**config.mk**
```make
export PLATFORM = asap7
export DESIGN_NAME = ac_motor_pwm_bridge_flat
export DESIGN_NICKNAME = d
export VERILOG_FILES = /design/src/rtl/ac_motor_pwm_bridge_if.sv /design/src/rtl/ac_motor_pwm_bridge.sv /design/src/flat_wrapper.sv
export SDC_FILE = /design/constraint.sdc
export NUM_CORES = 1
export LEC_CHECK = 0
export BUFFER_PORTS_ARGS = -buffer_cell BUFx2_ASAP7_75t_R
export CAP_MARGIN = 10
export CORE_MARGIN = 1
export CORE_UTILIZATION = 35
export CORNER = TC
export DETAILED_ROUTE_END_ITERATION = 12
export GPL_ROUTABILITY_DRIVEN = 0
export PLACE_DENSITY_LB_ADDON = 0.05
export SKIP_CTS_REPAIR_TIMING = 1
export SLEW_MARGIN = 20
export SYNTH_ARGS = -nofsm -noshare
export SYNTH_HDL_FRONTEND = slang
export SYNTH_HIERARCHICAL = 1
export SYNTH_MINIMUM_KEEP_SIZE = 0
export SYNTH_SLANG_ARGS = --single-unit
```
**constraint.sdc**
```tcl
# times in ps, capacitances in fF
create_clock -name clk -period 400 [get_ports clk]
set_input_delay 60 -clock clk [delete_from_list [all_inputs] [get_ports clk]]
set_output_delay 60 -clock clk [all_outputs]
set_load 1 [all_outputs]
```
**src/rtl/ac_motor_pwm_bridge_if.sv**
```systemverilog
// Generator-side inputs and gate-driver outputs of the H-bridge PWM stage.
interface ac_motor_pwm_bridge_if #(
  parameter int WIDTH = 25
);
  logic signed [WIDTH-1:0] triangle;
  logic signed [WIDTH-1:0] level;
  logic                    cw;
  logic                    ccw;
  logic                    lock;
  logic                    hi_a;
  logic                    lo_a;
  logic                    hi_b;
  logic                    lo_b;
  logic                    busy;
  logic                    fault;

  modport slave (
    input  triangle, level, cw, ccw, lock,
    output hi_a, lo_a, hi_b, lo_b, busy, fault
  );

  modport master (
    output triangle, level, cw, ccw, lock,
    input  hi_a, lo_a, hi_b, lo_b, busy, fault
  );
endinterface

```
**src/rtl/ac_motor_pwm_bridge.sv**
```systemverilog
// Triangle-carrier comparator driving a single-phase H-bridge with per-leg dead time.
// Start is gated on a rising carrier zero crossing; any loss of direction drops all gates.

module ac_motor_pwm_leg #(
  parameter int DEAD_TIME = 50,
  parameter int DEAD_W    = 8
) (
  input  logic clk,
  input  logic reset,
  input  logic en,
  input  logic want,
  output logic hi,
  output logic lo
);
  localparam logic [DEAD_W-1:0] DT_MAX = DEAD_W'(DEAD_TIME);

  logic [DEAD_W-1:0] dt;
  logic [DEAD_W-1:0] dt_nxt;
  logic              prev;

  assign dt_nxt = (dt == DT_MAX) ? dt : dt + 1'b1;

  // Outside RUN the previous-desired tracks the input so RUN entry never counts as a toggle.
  always_ff @(posedge clk) begin
    if (reset || !en || (want != prev)) begin
      dt   <= '0;
      hi   <= 1'b0;
      lo   <= 1'b0;
      prev <= want;
    end else begin
      dt <= dt_nxt;
      hi <= want  && (dt_nxt == DT_MAX);
      lo <= !want && (dt_nxt == DT_MAX);
    end
  end
endmodule

module ac_motor_pwm_bridge #(
  parameter int WIDTH     = 25,
  parameter int DEAD_TIME = 50,
  parameter int DEAD_W    = 8
) (
  input  logic                  clk,
  input  logic                  reset,
  ac_motor_pwm_bridge_if.slave  bus
);
  localparam int NUM_LEGS = 2;

  typedef enum logic [1:0] {OFF, ARM, RUN} state_t;

  state_t                  state;
  logic                    dir_r;
  logic signed [WIDTH-1:0] tri_prev;
  logic                    busy_r;
  logic                    fault_r;

  logic                    dir_ok;
  logic                    hold;
  logic                    crossing;
  logic                    cmp;
  logic                    run_keep;
  logic [NUM_LEGS-1:0]     want;
  logic [NUM_LEGS-1:0]     hi;
  logic [NUM_LEGS-1:0]     lo;

  assign dir_ok   = bus.lock & (bus.cw ^ bus.ccw);
  assign hold     = dir_ok & (bus.ccw == dir_r);
  assign crossing = tri_prev[WIDTH-1] & ~bus.triangle[WIDTH-1];
  assign cmp      = $signed(bus.level) > $signed(bus.triangle);
  assign run_keep = (state == RUN) & hold;
  assign want[0]  = cmp ^ dir_r;
  assign want[1]  = ~want[0];

  always_ff @(posedge clk) begin
    if (reset) begin
      state    <= OFF;
      dir_r    <= 1'b0;
      tri_prev <= '0;
      busy_r   <= 1'b0;
      fault_r  <= 1'b0;
    end else begin
      tri_prev <= bus.triangle;
      fault_r  <= bus.cw & bus.ccw;
      case (state)
        OFF: if (dir_ok) begin
          state <= ARM;
          dir_r <= bus.ccw;
        end
        // Losing direction beats a coincident zero crossing.
        ARM: if (!hold) begin
          state <= OFF;
        end else if (crossing) begin
          state  <= RUN;
          busy_r <= 1'b1;
        end
        RUN: if (!hold) begin
          state  <= OFF;
          busy_r <= 1'b0;
        end
        default: begin
          state  <= OFF;
          busy_r <= 1'b0;
        end
      endcase
    end
  end

  for (genvar g = 0; g < NUM_LEGS; g++) begin : g_leg
    ac_motor_pwm_leg #(
      .DEAD_TIME (DEAD_TIME),
      .DEAD_W    (DEAD_W)
    ) u_leg (
      .clk   (clk),
      .reset (reset),
      .en    (run_keep),
      .want  (want[g]),
      .hi    (hi[g]),
      .lo    (lo[g])
    );
  end

  assign bus.hi_a  = hi[0];
  assign bus.lo_a  = lo[0];
  assign bus.hi_b  = hi[1];
  assign bus.lo_b  = lo[1];
  assign bus.busy  = busy_r;
  assign bus.fault = fault_r;
endmodule

```
**src/flat_wrapper.sv**
```systemverilog
// flat-port wrapper written by rule: the top's interface ports become plain ports
module ac_motor_pwm_bridge_flat 
#(
  parameter int WIDTH     = 25,
  parameter int DEAD_TIME = 50,
  parameter int DEAD_W    = 8
)
  (clk, reset, bus_triangle, bus_level, bus_cw, bus_ccw, bus_lock, bus_hi_a, bus_lo_a, bus_hi_b, bus_lo_b, bus_busy, bus_fault);
  ac_motor_pwm_bridge_if #(.WIDTH(WIDTH)) bus_i ();
  input  logic clk;
  input  logic reset;
  input wire logic [$bits(bus_i.triangle)-1:0] bus_triangle;
  input wire logic [$bits(bus_i.level)-1:0] bus_level;
  input wire logic [$bits(bus_i.cw)-1:0] bus_cw;
  input wire logic [$bits(bus_i.ccw)-1:0] bus_ccw;
  input wire logic [$bits(bus_i.lock)-1:0] bus_lock;
  output wire logic [$bits(bus_i.hi_a)-1:0] bus_hi_a;
  output wire logic [$bits(bus_i.lo_a)-1:0] bus_lo_a;
  output wire logic [$bits(bus_i.hi_b)-1:0] bus_hi_b;
  output wire logic [$bits(bus_i.lo_b)-1:0] bus_lo_b;
  output wire logic [$bits(bus_i.busy)-1:0] bus_busy;
  output wire logic [$bits(bus_i.fault)-1:0] bus_fault;
  assign bus_i.triangle = bus_triangle;
  assign bus_i.level = bus_level;
  assign bus_i.cw = bus_cw;
  assign bus_i.ccw = bus_ccw;
  assign bus_i.lock = bus_lock;
  assign bus_hi_a = bus_i.hi_a;
  assign bus_lo_a = bus_i.lo_a;
  assign bus_hi_b = bus_i.hi_b;
  assign bus_lo_b = bus_i.lo_b;
  assign bus_busy = bus_i.busy;
  assign bus_fault = bus_i.fault;
  ac_motor_pwm_bridge #(.WIDTH(WIDTH), .DEAD_TIME(DEAD_TIME), .DEAD_W(DEAD_W)) u_core (.clk(clk), .reset(reset), .bus(bus_i));
endmodule
```
==> metrics.txt, run 1 <==
# TYPE chip_impl_metric gauge
chip_impl_info{name="run_status",value="completed"} 1
chip_impl_info{name="post-synth-top-area-cell",value="DFFHQNx1"} 1
chip_impl_metric{name="wire_per_inst",unit="um"} 1.34
chip_impl_metric{name="io_pins",unit=""} 61
chip_impl_metric{name="drive_above_1_share",unit="%"} 49.8
chip_impl_metric{name="async_reset_ff_share",unit="%"} 0
chip_impl_info{name="crit_top_cell",value="OR4x1"} 1
chip_impl_metric{name="first_global_vias",unit=""} 2426
chip_impl_metric{name="buf_inv_stages_crit_path",unit=""} 1
chip_impl_metric{name="final.min_clock_period",unit="ps"} 363
chip_impl_metric{name="place_ws",unit="ps"} -23.6
chip_impl_info{name="synth_top_cells_by_area",value="DFFHQNx1, XOR2x2, INVx1"} 1
chip_impl_metric{name="grt_use_m4",unit="%"} 2.01
chip_impl_metric{name="mean_post_synth_cell_area",unit="um^2"} 0.123
chip_impl_info{name="crit_path_cell_trace",value="BUFx2 > XOR2x1 > OR4x1 > OR4x1 > OA31x2 > OA33x2 > AND2x4 > XOR2x2 > AND3x1 > OA211x2"} 1
chip_impl_metric{name="fp.coreArea",unit="um^2"} 86.8
chip_impl_metric{name="drtIter0Drc",unit=""} 51
chip_impl_info{name="critical-path-top-delay-family",value="simple AND/OR/NAND/NOR gates"} 1
chip_impl_metric{name="syn2layout_area_growth",unit="%"} 24.7
chip_impl_metric{name="grt.m2_usage",unit="%"} 10.6
chip_impl_info{name="synth-main-ff-cell",value="DFFHQNx1"} 1
chip_impl_metric{name="timing.fmax",unit="MHz"} 2760
chip_impl_metric{name="critical_path_arrival",unit="ps"} 401
chip_impl_metric{name="synth_sequential_area_ratio",unit="%"} 26.0
chip_impl_info{name="min-delay-path-class",value="in -> reg"} 1
chip_impl_metric{name="final.period_utilization",unit="%"} 90.7
chip_impl_metric{name="crit_required",unit="ps"} 439
chip_impl_metric{name="grt_start_max_net_pins",unit=""} 16
chip_impl_metric{name="numCtsBuffers",unit=""} 3
chip_impl_metric{name="path_clk_slew",unit="ps"} 45
chip_impl_info{name="min_delay_worst_endpoint",value="u_core/bus.fault"} 1
chip_impl_info{name="critPathSlowestCell",value="AND3x1"} 1
chip_impl_metric{name="post_synthesis_instance_area",unit="um^2"} 31.4
chip_impl_info{name="worst_r2r_startpoint",value="u_core/dir_r"} 1
chip_impl_metric{name="netlist.area_leader.share",unit="%"} 26.0
chip_impl_metric{name="setup_slack",unit="ps"} 37.3
chip_impl_info{name="setup_repair_after_global_routing_missed_its_margin",value="false"} 1
chip_impl_info{name="worst_r2r_endpoint",value="u_core/g_leg[1].u_leg/dt[0]"} 1
chip_impl_metric{name="route.vias.total",unit=""} 2388
chip_impl_metric{name="dp_hpwl",unit="um"} 470
chip_impl_info{name="critical_path_class",value="in -> reg"} 1
chip_impl_metric{name="fp.dieArea",unit="um^2"} 132
chip_impl_metric{name="yosysWarningCount",unit=""} 35
chip_impl_metric{name="mappedNetlistNets",unit=""} 311
chip_impl_metric{name="viasPerCell",unit=""} 5.96
chip_impl_metric{name="final_antenna_violating_net_count",unit=""} 0
chip_impl_info{name="critical_path.startpoint_type",value="primary input"} 1
chip_impl_metric{name="antenna_cells_inserted",unit=""} 0
chip_impl_metric{name="cts_buffer_depth",unit=""} 2
chip_impl_metric{name="leakagePower",unit="nW"} 32.3
chip_impl_info{name="ctsRootBufferMaster",value="BUFx2"} 1
chip_impl_metric{name="number_of_clock_sinks",unit=""} 28
chip_impl_info{name="top_usage_layer",value="M2"} 1
chip_impl_info{name="synth_top_cells_by_count",value="INVx1, DFFHQNx1, AND2x2, AND3x1"} 1
chip_impl_metric{name="finish.net_count",unit=""} 389
chip_impl_info{name="critPathCaptureType",value="flip-flop"} 1
chip_impl_metric{name="drt_pass1_iterations",unit=""} 3
chip_impl_metric{name="hold_violations",unit=""} 0
chip_impl_metric{name="die_height",unit="um"} 11.5
chip_impl_info{name="worst_hold_startpoint",value="bus_ccw"} 1
chip_impl_metric{name="critical-path-max-stage-delay",unit="ps"} 45
chip_impl_metric{name="total_instance_count_after_detailed_placement",unit=""} 397
chip_impl_metric{name="vdd_drop_max",unit="V"} 0.00142
chip_impl_metric{name="wire_length_of_the_first_global_routing_pass",unit="um"} 936
chip_impl_metric{name="cap_viol_max_count",unit=""} 0
chip_impl_metric{name="fin_cells",unit=""} 401
chip_impl_metric{name="setup.reg_to_reg.worst_slack",unit="ps"} 87
chip_impl_metric{name="globalRoutem3Util",unit="%"} 9.94
chip_impl_metric{name="ys_types",unit=""} 39
chip_impl_metric{name="timing.critical_path.fanout_max",unit=""} 8
chip_impl_metric{name="clk_latency",unit="ps"} 53
chip_impl_metric{name="worstRegToRegCells",unit=""} 6
chip_impl_metric{name="syn_inst",unit=""} 256
chip_impl_metric{name="floorplan_row_count",unit=""} 34
chip_impl_metric{name="routed_wl",unit="um"} 538
chip_impl_metric{name="power.density",unit="nW/um^2"} 4690
chip_impl_metric{name="overflow",unit=""} 0
chip_impl_metric{name="tightest_slew",unit="ps"} 70.3
chip_impl_metric{name="grt_util_all_layers",unit="%"} 5.14
chip_impl_metric{name="finalMaxSlewViolations",unit=""} 0
chip_impl_metric{name="initial_utilization",unit="%"} 36.2
chip_impl_info{name="synth.most_common_cell",value="INVx1"} 1
chip_impl_metric{name="fin_worst_skew",unit="ps"} 6.72
chip_impl_metric{name="timing.max_slew.rel_slack",unit="%"} 78.0
chip_impl_metric{name="fillerInstances",unit=""} 486
chip_impl_metric{name="count_of_state_elements_after_synthesis",unit=""} 28
chip_impl_info{name="cts_tree",value="done"} 1
chip_impl_metric{name="setup_viol",unit=""} 0
chip_impl_metric{name="chipWidth",unit="um"} 11.5
chip_impl_metric{name="drcViolationCount",unit=""} 0
chip_impl_metric{name="h-tree-depth",unit=""} 1
chip_impl_metric{name="io_buffers",unit=""} 60
chip_impl_metric{name="total_power",unit="mW"} 0.184
chip_impl_metric{name="hold_path_depth",unit=""} 2
## per-layer routing
metal  wire length, um  up-vias
M7                   0        -
M6                   0        0
M5                  35        0
M4                  41       29
M3                 237       88
M2                 224     1226
M1                   -     1045
## worst reg2reg max path: cells and delay by family, from the launching register on
kind / cells / stage delay (ps)
and+or+nand+nor: 3 / 107
AOI/OAI and AO/OA: 2 / 77
DFF: 1 / 83
xor gates and xnor gates: 1 / 33
## power by group
group / total (mW) / switching [mW] / internal (mW)
clock: 0.0370 / 0.0247 / 0.0124
sequential: 0.0863 / 0.00163 / 0.0847
combinational: 0.0605 / 0.0243 / 0.0361
## cell families after synthesis
family                   after synthesis  share of synthesized area [%]
adder cells (fa/ha/maj)                2                          0.835
AO/OA/AOI/OAI                         62                           25.2
XOR/XNOR                              26                           13.3
flip-flops                            28                           26.0
buffers and inverters                 55                           8.86
AND/OR/NAND/NOR                       83                           25.8
## worst max-delay path by stage
stage	start	end	slack, ps	cells after the start
5_1_grt	bus_triangle[8]	u_core/g_leg[0].u_leg/dt[0]	31	11
3_5_place_dp	bus_triangle[8]	u_core/g_leg[0].u_leg/dt[0]	-24	11
6_report	bus_triangle[8]	u_core/g_leg[1].u_leg/dt[0]	37	10
4_1_cts	bus_triangle[8]	u_core/g_leg[1].u_leg/dt[0]	39	10
3_3_place_gp	bus_triangle[8]	u_core/g_leg[1].u_leg/dt[0]	-19	10
2_1_floorplan	bus_triangle[7]	u_core/g_leg[1].u_leg/dt[0]	15	9
## flip-flops by register name, summed over array words and instances, names as in the netlist
name                     cells
u_core/bus.fault             1
u_core/g_leg.u_leg/dt       16
u_core/g_leg.u_leg/hi        2
u_core/g_leg.u_leg/prev      2
u_core/tri_prev              1
u_core/dir_r                 1
u_core/state                 2
u_core/bus.busy              1
u_core/g_leg.u_leg/lo        2
## cells in the final DEF, fill, tap and decap left out, drive strengths merged, types with 5 or more instances in the layout
cell type,instances
DFFHQN,28
OR3,7
OA211,15
XNOR2,10
BUF,84
AND3,16
NAND2,13
OA21,7
OR4,5
OAI21,10
OA22,5
AO21,6
AND2,17
NOR2,7
AND5,6
AND4,5
INV,48
XOR2,16
## per-stage QoR
step | util (%) | hold slack [ps] | setup TNS (ps) | instance area, um^2
2_1_floorplan | - | 61.9 | 0 | 31.4
3_3_place_gp | 44.8 | 69.8 | -265 | 38.9
3_5_place_dp | 44.8 | 70.1 | -326 | 38.9
4_1_cts | 45.2 | 24.4 | 0 | 39.2
5_1_grt | 45.2 | 23.4 | 0 | 39.2
6_report | 45.2 | 26.2 | 0 | 39.2
## layout make-up
class	count	area [um^2]	share of cell area (%)
Tap cell	68	1.98	5.06
Multi-Input combinational cell	173	20.5	52.2
Sequential cell	28	8.16	20.8
Timing Repair Buffer	80	6.12	15.6
Inverter	48	2.11	5.39
Clock buffer	4	0.335	0.855
No activity file was read; power rests on OpenSTA's default activity.
==> inputs of run 2 (changes only) <==
--- a/config.mk
+++ b/config.mk
@@ -8,7 +8,7 @@
 export BUFFER_PORTS_ARGS = -buffer_cell BUFx2_ASAP7_75t_R
 export CAP_MARGIN = 10
 export CORE_MARGIN = 1
-export CORE_UTILIZATION = 35
+export CORE_UTILIZATION = 30
 export CORNER = TC
 export DETAILED_ROUTE_END_ITERATION = 12
 export GPL_ROUTABILITY_DRIVEN = 0
==> run 2 against run 1 <==
Against the previous run:
- routed wire length rose by 5.8%
- critical path depth did not move
- sequential share of layout area fell by 0.14 points
==> metrics.txt, run 2 (same netlist as run 1, synthesis figures left out) <==
# TYPE chip_impl_metric gauge
chip_impl_metric{name="fin_worst_skew",unit="ps"} 4.63
chip_impl_metric{name="vdd_drop_max",unit="V"} 0.00184
chip_impl_metric{name="timing.critical_path.fanout_max",unit=""} 8
chip_impl_metric{name="first_global_vias",unit=""} 2394
chip_impl_metric{name="fillerInstances",unit=""} 578
chip_impl_metric{name="grt_util_all_layers",unit="%"} 4.75
chip_impl_metric{name="number_of_flip_flops_under_the_largest_register_name",unit=""} 16
chip_impl_info{name="critical_path.startpoint_type",value="primary input"} 1
chip_impl_metric{name="total_power",unit="mW"} 0.184
chip_impl_metric{name="critical-path-max-stage-delay",unit="ps"} 46
chip_impl_info{name="mostFrequentLayoutCells",value="BUFx2, INVx1, DFFHQNx1"} 1
chip_impl_metric{name="fp.dieArea",unit="um^2"} 150
chip_impl_metric{name="place_ws",unit="ps"} -24.9
chip_impl_info{name="crit_top_cell",value="OR4x1"} 1
chip_impl_metric{name="chipWidth",unit="um"} 12.2
chip_impl_info{name="ctsRootBufferMaster",value="BUFx2"} 1
chip_impl_metric{name="fin_cells",unit=""} 408
chip_impl_metric{name="die_height",unit="um"} 12.2
chip_impl_info{name="setup_repair_after_global_routing_missed_its_margin",value="false"} 1
chip_impl_metric{name="timing.max_slew.rel_slack",unit="%"} 78.1
chip_impl_info{name="run_status",value="completed"} 1
chip_impl_metric{name="finalMaxSlewViolations",unit=""} 0
chip_impl_metric{name="placed_cell_area",unit="um^2"} 39.1
chip_impl_metric{name="route.vias.total",unit=""} 2344
chip_impl_info{name="min-delay-path-class",value="in -> reg"} 1
chip_impl_metric{name="grt_start_max_net_pins",unit=""} 16
chip_impl_info{name="crit_path_cell_trace",value="BUFx2 > XOR2x1 > OR4x1 > OR4x1 > OA31x2 > OA33x2 > AND2x4 > XOR2x2 > AND3x1 > OA211x2"} 1
chip_impl_metric{name="leakagePower",unit="nW"} 32.3
chip_impl_info{name="min_delay_worst_endpoint",value="u_core/bus.fault"} 1
chip_impl_metric{name="antenna_cells_inserted",unit=""} 0
chip_impl_metric{name="io_buffers",unit=""} 60
chip_impl_metric{name="total_instance_count_after_detailed_placement",unit=""} 404
chip_impl_metric{name="numCtsBuffers",unit=""} 3
chip_impl_metric{name="postLayoutCoreUtil",unit="%"} 38.7
chip_impl_metric{name="final_antenna_violating_net_count",unit=""} 0
chip_impl_metric{name="wire_length_of_the_first_global_routing_pass",unit="um"} 960
chip_impl_metric{name="clk_latency",unit="ps"} 52
chip_impl_metric{name="io_pins",unit=""} 61
chip_impl_metric{name="routed_wl",unit="um"} 569
chip_impl_metric{name="worstRegToRegCells",unit=""} 6
chip_impl_metric{name="final.min_clock_period",unit="ps"} 363
chip_impl_metric{name="setup_viol",unit=""} 0
chip_impl_metric{name="fp.coreArea",unit="um^2"} 102
chip_impl_metric{name="finish.net_count",unit=""} 390
chip_impl_metric{name="initial_utilization",unit="%"} 30.8
chip_impl_metric{name="wire_per_inst",unit="um"} 1.39
chip_impl_metric{name="overflow",unit=""} 0
chip_impl_metric{name="drt_pass1_iterations",unit=""} 2
chip_impl_metric{name="syn2layout_area_growth",unit="%"} 25.6
chip_impl_info{name="worst_hold_startpoint",value="bus_ccw"} 1
chip_impl_metric{name="h-tree-depth",unit=""} 1
chip_impl_metric{name="drive_above_1_share",unit="%"} 50.0
chip_impl_info{name="cts_tree",value="done"} 1
chip_impl_metric{name="dp_hpwl",unit="um"} 502
chip_impl_metric{name="fin_area",unit="um^2"} 39.5
chip_impl_info{name="worst_r2r_endpoint",value="u_core/g_leg[1].u_leg/dt[0]"} 1
chip_impl_metric{name="drtIter0Drc",unit=""} 38
chip_impl_metric{name="setup_slack",unit="ps"} 37.0
chip_impl_info{name="largest_register",value="u_core/g_leg.u_leg/dt"} 1
chip_impl_metric{name="cts_buffer_depth",unit=""} 2
chip_impl_metric{name="drcViolationCount",unit=""} 0
chip_impl_metric{name="setup.reg_to_reg.worst_slack",unit="ps"} 92
chip_impl_metric{name="timing.fmax",unit="MHz"} 2750
chip_impl_metric{name="crit_required",unit="ps"} 440
chip_impl_metric{name="cap_viol_max_count",unit=""} 0
chip_impl_info{name="critPathCaptureType",value="flip-flop"} 1
chip_impl_info{name="layout_commonest_cell",value="BUFx2"} 1
chip_impl_metric{name="final.period_utilization",unit="%"} 90.8
chip_impl_metric{name="viasPerCell",unit=""} 5.75
chip_impl_info{name="critPathSlowestCell",value="OR4x1"} 1
chip_impl_metric{name="path_clk_slew",unit="ps"} 47
chip_impl_metric{name="tightest_slew",unit="ps"} 70.2
chip_impl_info{name="critical_path_class",value="in -> reg"} 1
chip_impl_metric{name="hold_violations",unit=""} 0
chip_impl_info{name="worst_r2r_startpoint",value="u_core/dir_r"} 1
chip_impl_metric{name="power.density",unit="nW/um^2"} 4650
chip_impl_metric{name="critical_path_arrival",unit="ps"} 403
chip_impl_metric{name="floorplan_row_count",unit=""} 37
chip_impl_metric{name="hold_path_depth",unit=""} 2
chip_impl_metric{name="number_of_clock_sinks",unit=""} 28
[run 2: cell count changes in the layout (fill, tap and decap cells not counted), sizes merged]
cell and delta:
BUF +1
[run 2: metrics by stage]
step           setup TNS [ps]  hold slack, ps
2_1_floorplan               0            61.9
3_3_place_gp             -285            69.7
3_5_place_dp             -354            70.1
4_1_cts                     0            19.2
5_1_grt                     0            17.8
6_report                    0            20.7
[run 2: area by class of cell]
type | instances | area (um^2) | area share (%)
Multi-Input combinational cell | 173 | 20.5 | 51.9
Sequential cell | 28 | 8.16 | 20.7
Timing Repair Buffer | 81 | 6.21 | 15.7
Tap cell | 74 | 2.16 | 5.47
Inverter | 48 | 2.11 | 5.36
Clock buffer | 4 | 0.335 | 0.850
[run 2: worst max path at each step]
stage | from | endpoint | slack [ps]
after global routing | bus_level[8] | u_core/g_leg[0].u_leg/dt[0] | 30
after global placement | bus_triangle[8] | u_core/g_leg[1].u_leg/dt[0] | -21
final | bus_triangle[8] | u_core/g_leg[1].u_leg/dt[0] | 37
after CTS | bus_triangle[8] | u_core/g_leg[1].u_leg/dt[0] | 38
after detailed placement | bus_triangle[8] | u_core/g_leg[1].u_leg/dt[0] | -25
after floorplan | bus_triangle[7] | u_core/g_leg[1].u_leg/dt[0] | 15
[run 2: where the power goes]
part / internal (mW) / switching (mW) / leakage [nW]
Clock: 0.0124 / 0.0247 / 0.341
Combinational: 0.0358 / 0.0244 / 25.8
Sequential: 0.0847 / 0.00164 / 6.17
[run 2: worst max-delay path: cells and delay by family]
| family | cells | cell delay, ps |
|---|---|---|
| simple gates | 4 | 157 |
| buf+inv | 1 | 18 |
| xor+xnor | 2 | 58 |
| compound gates | 3 | 108 |
[run 2: metal layers]
metal  vias to the layer above  track usage, %  wire length [um]  part of all wire [%]
M2                        1186            10.0               229                    40
M7                           -               0                 0                     0
M5                           0            2.05                31                   5.4
M1                        1047               -                 -                     -
M4                          30            2.00                48                   8.4
M3                          81            9.21               259                    46
M6                           0               0                 0                     0
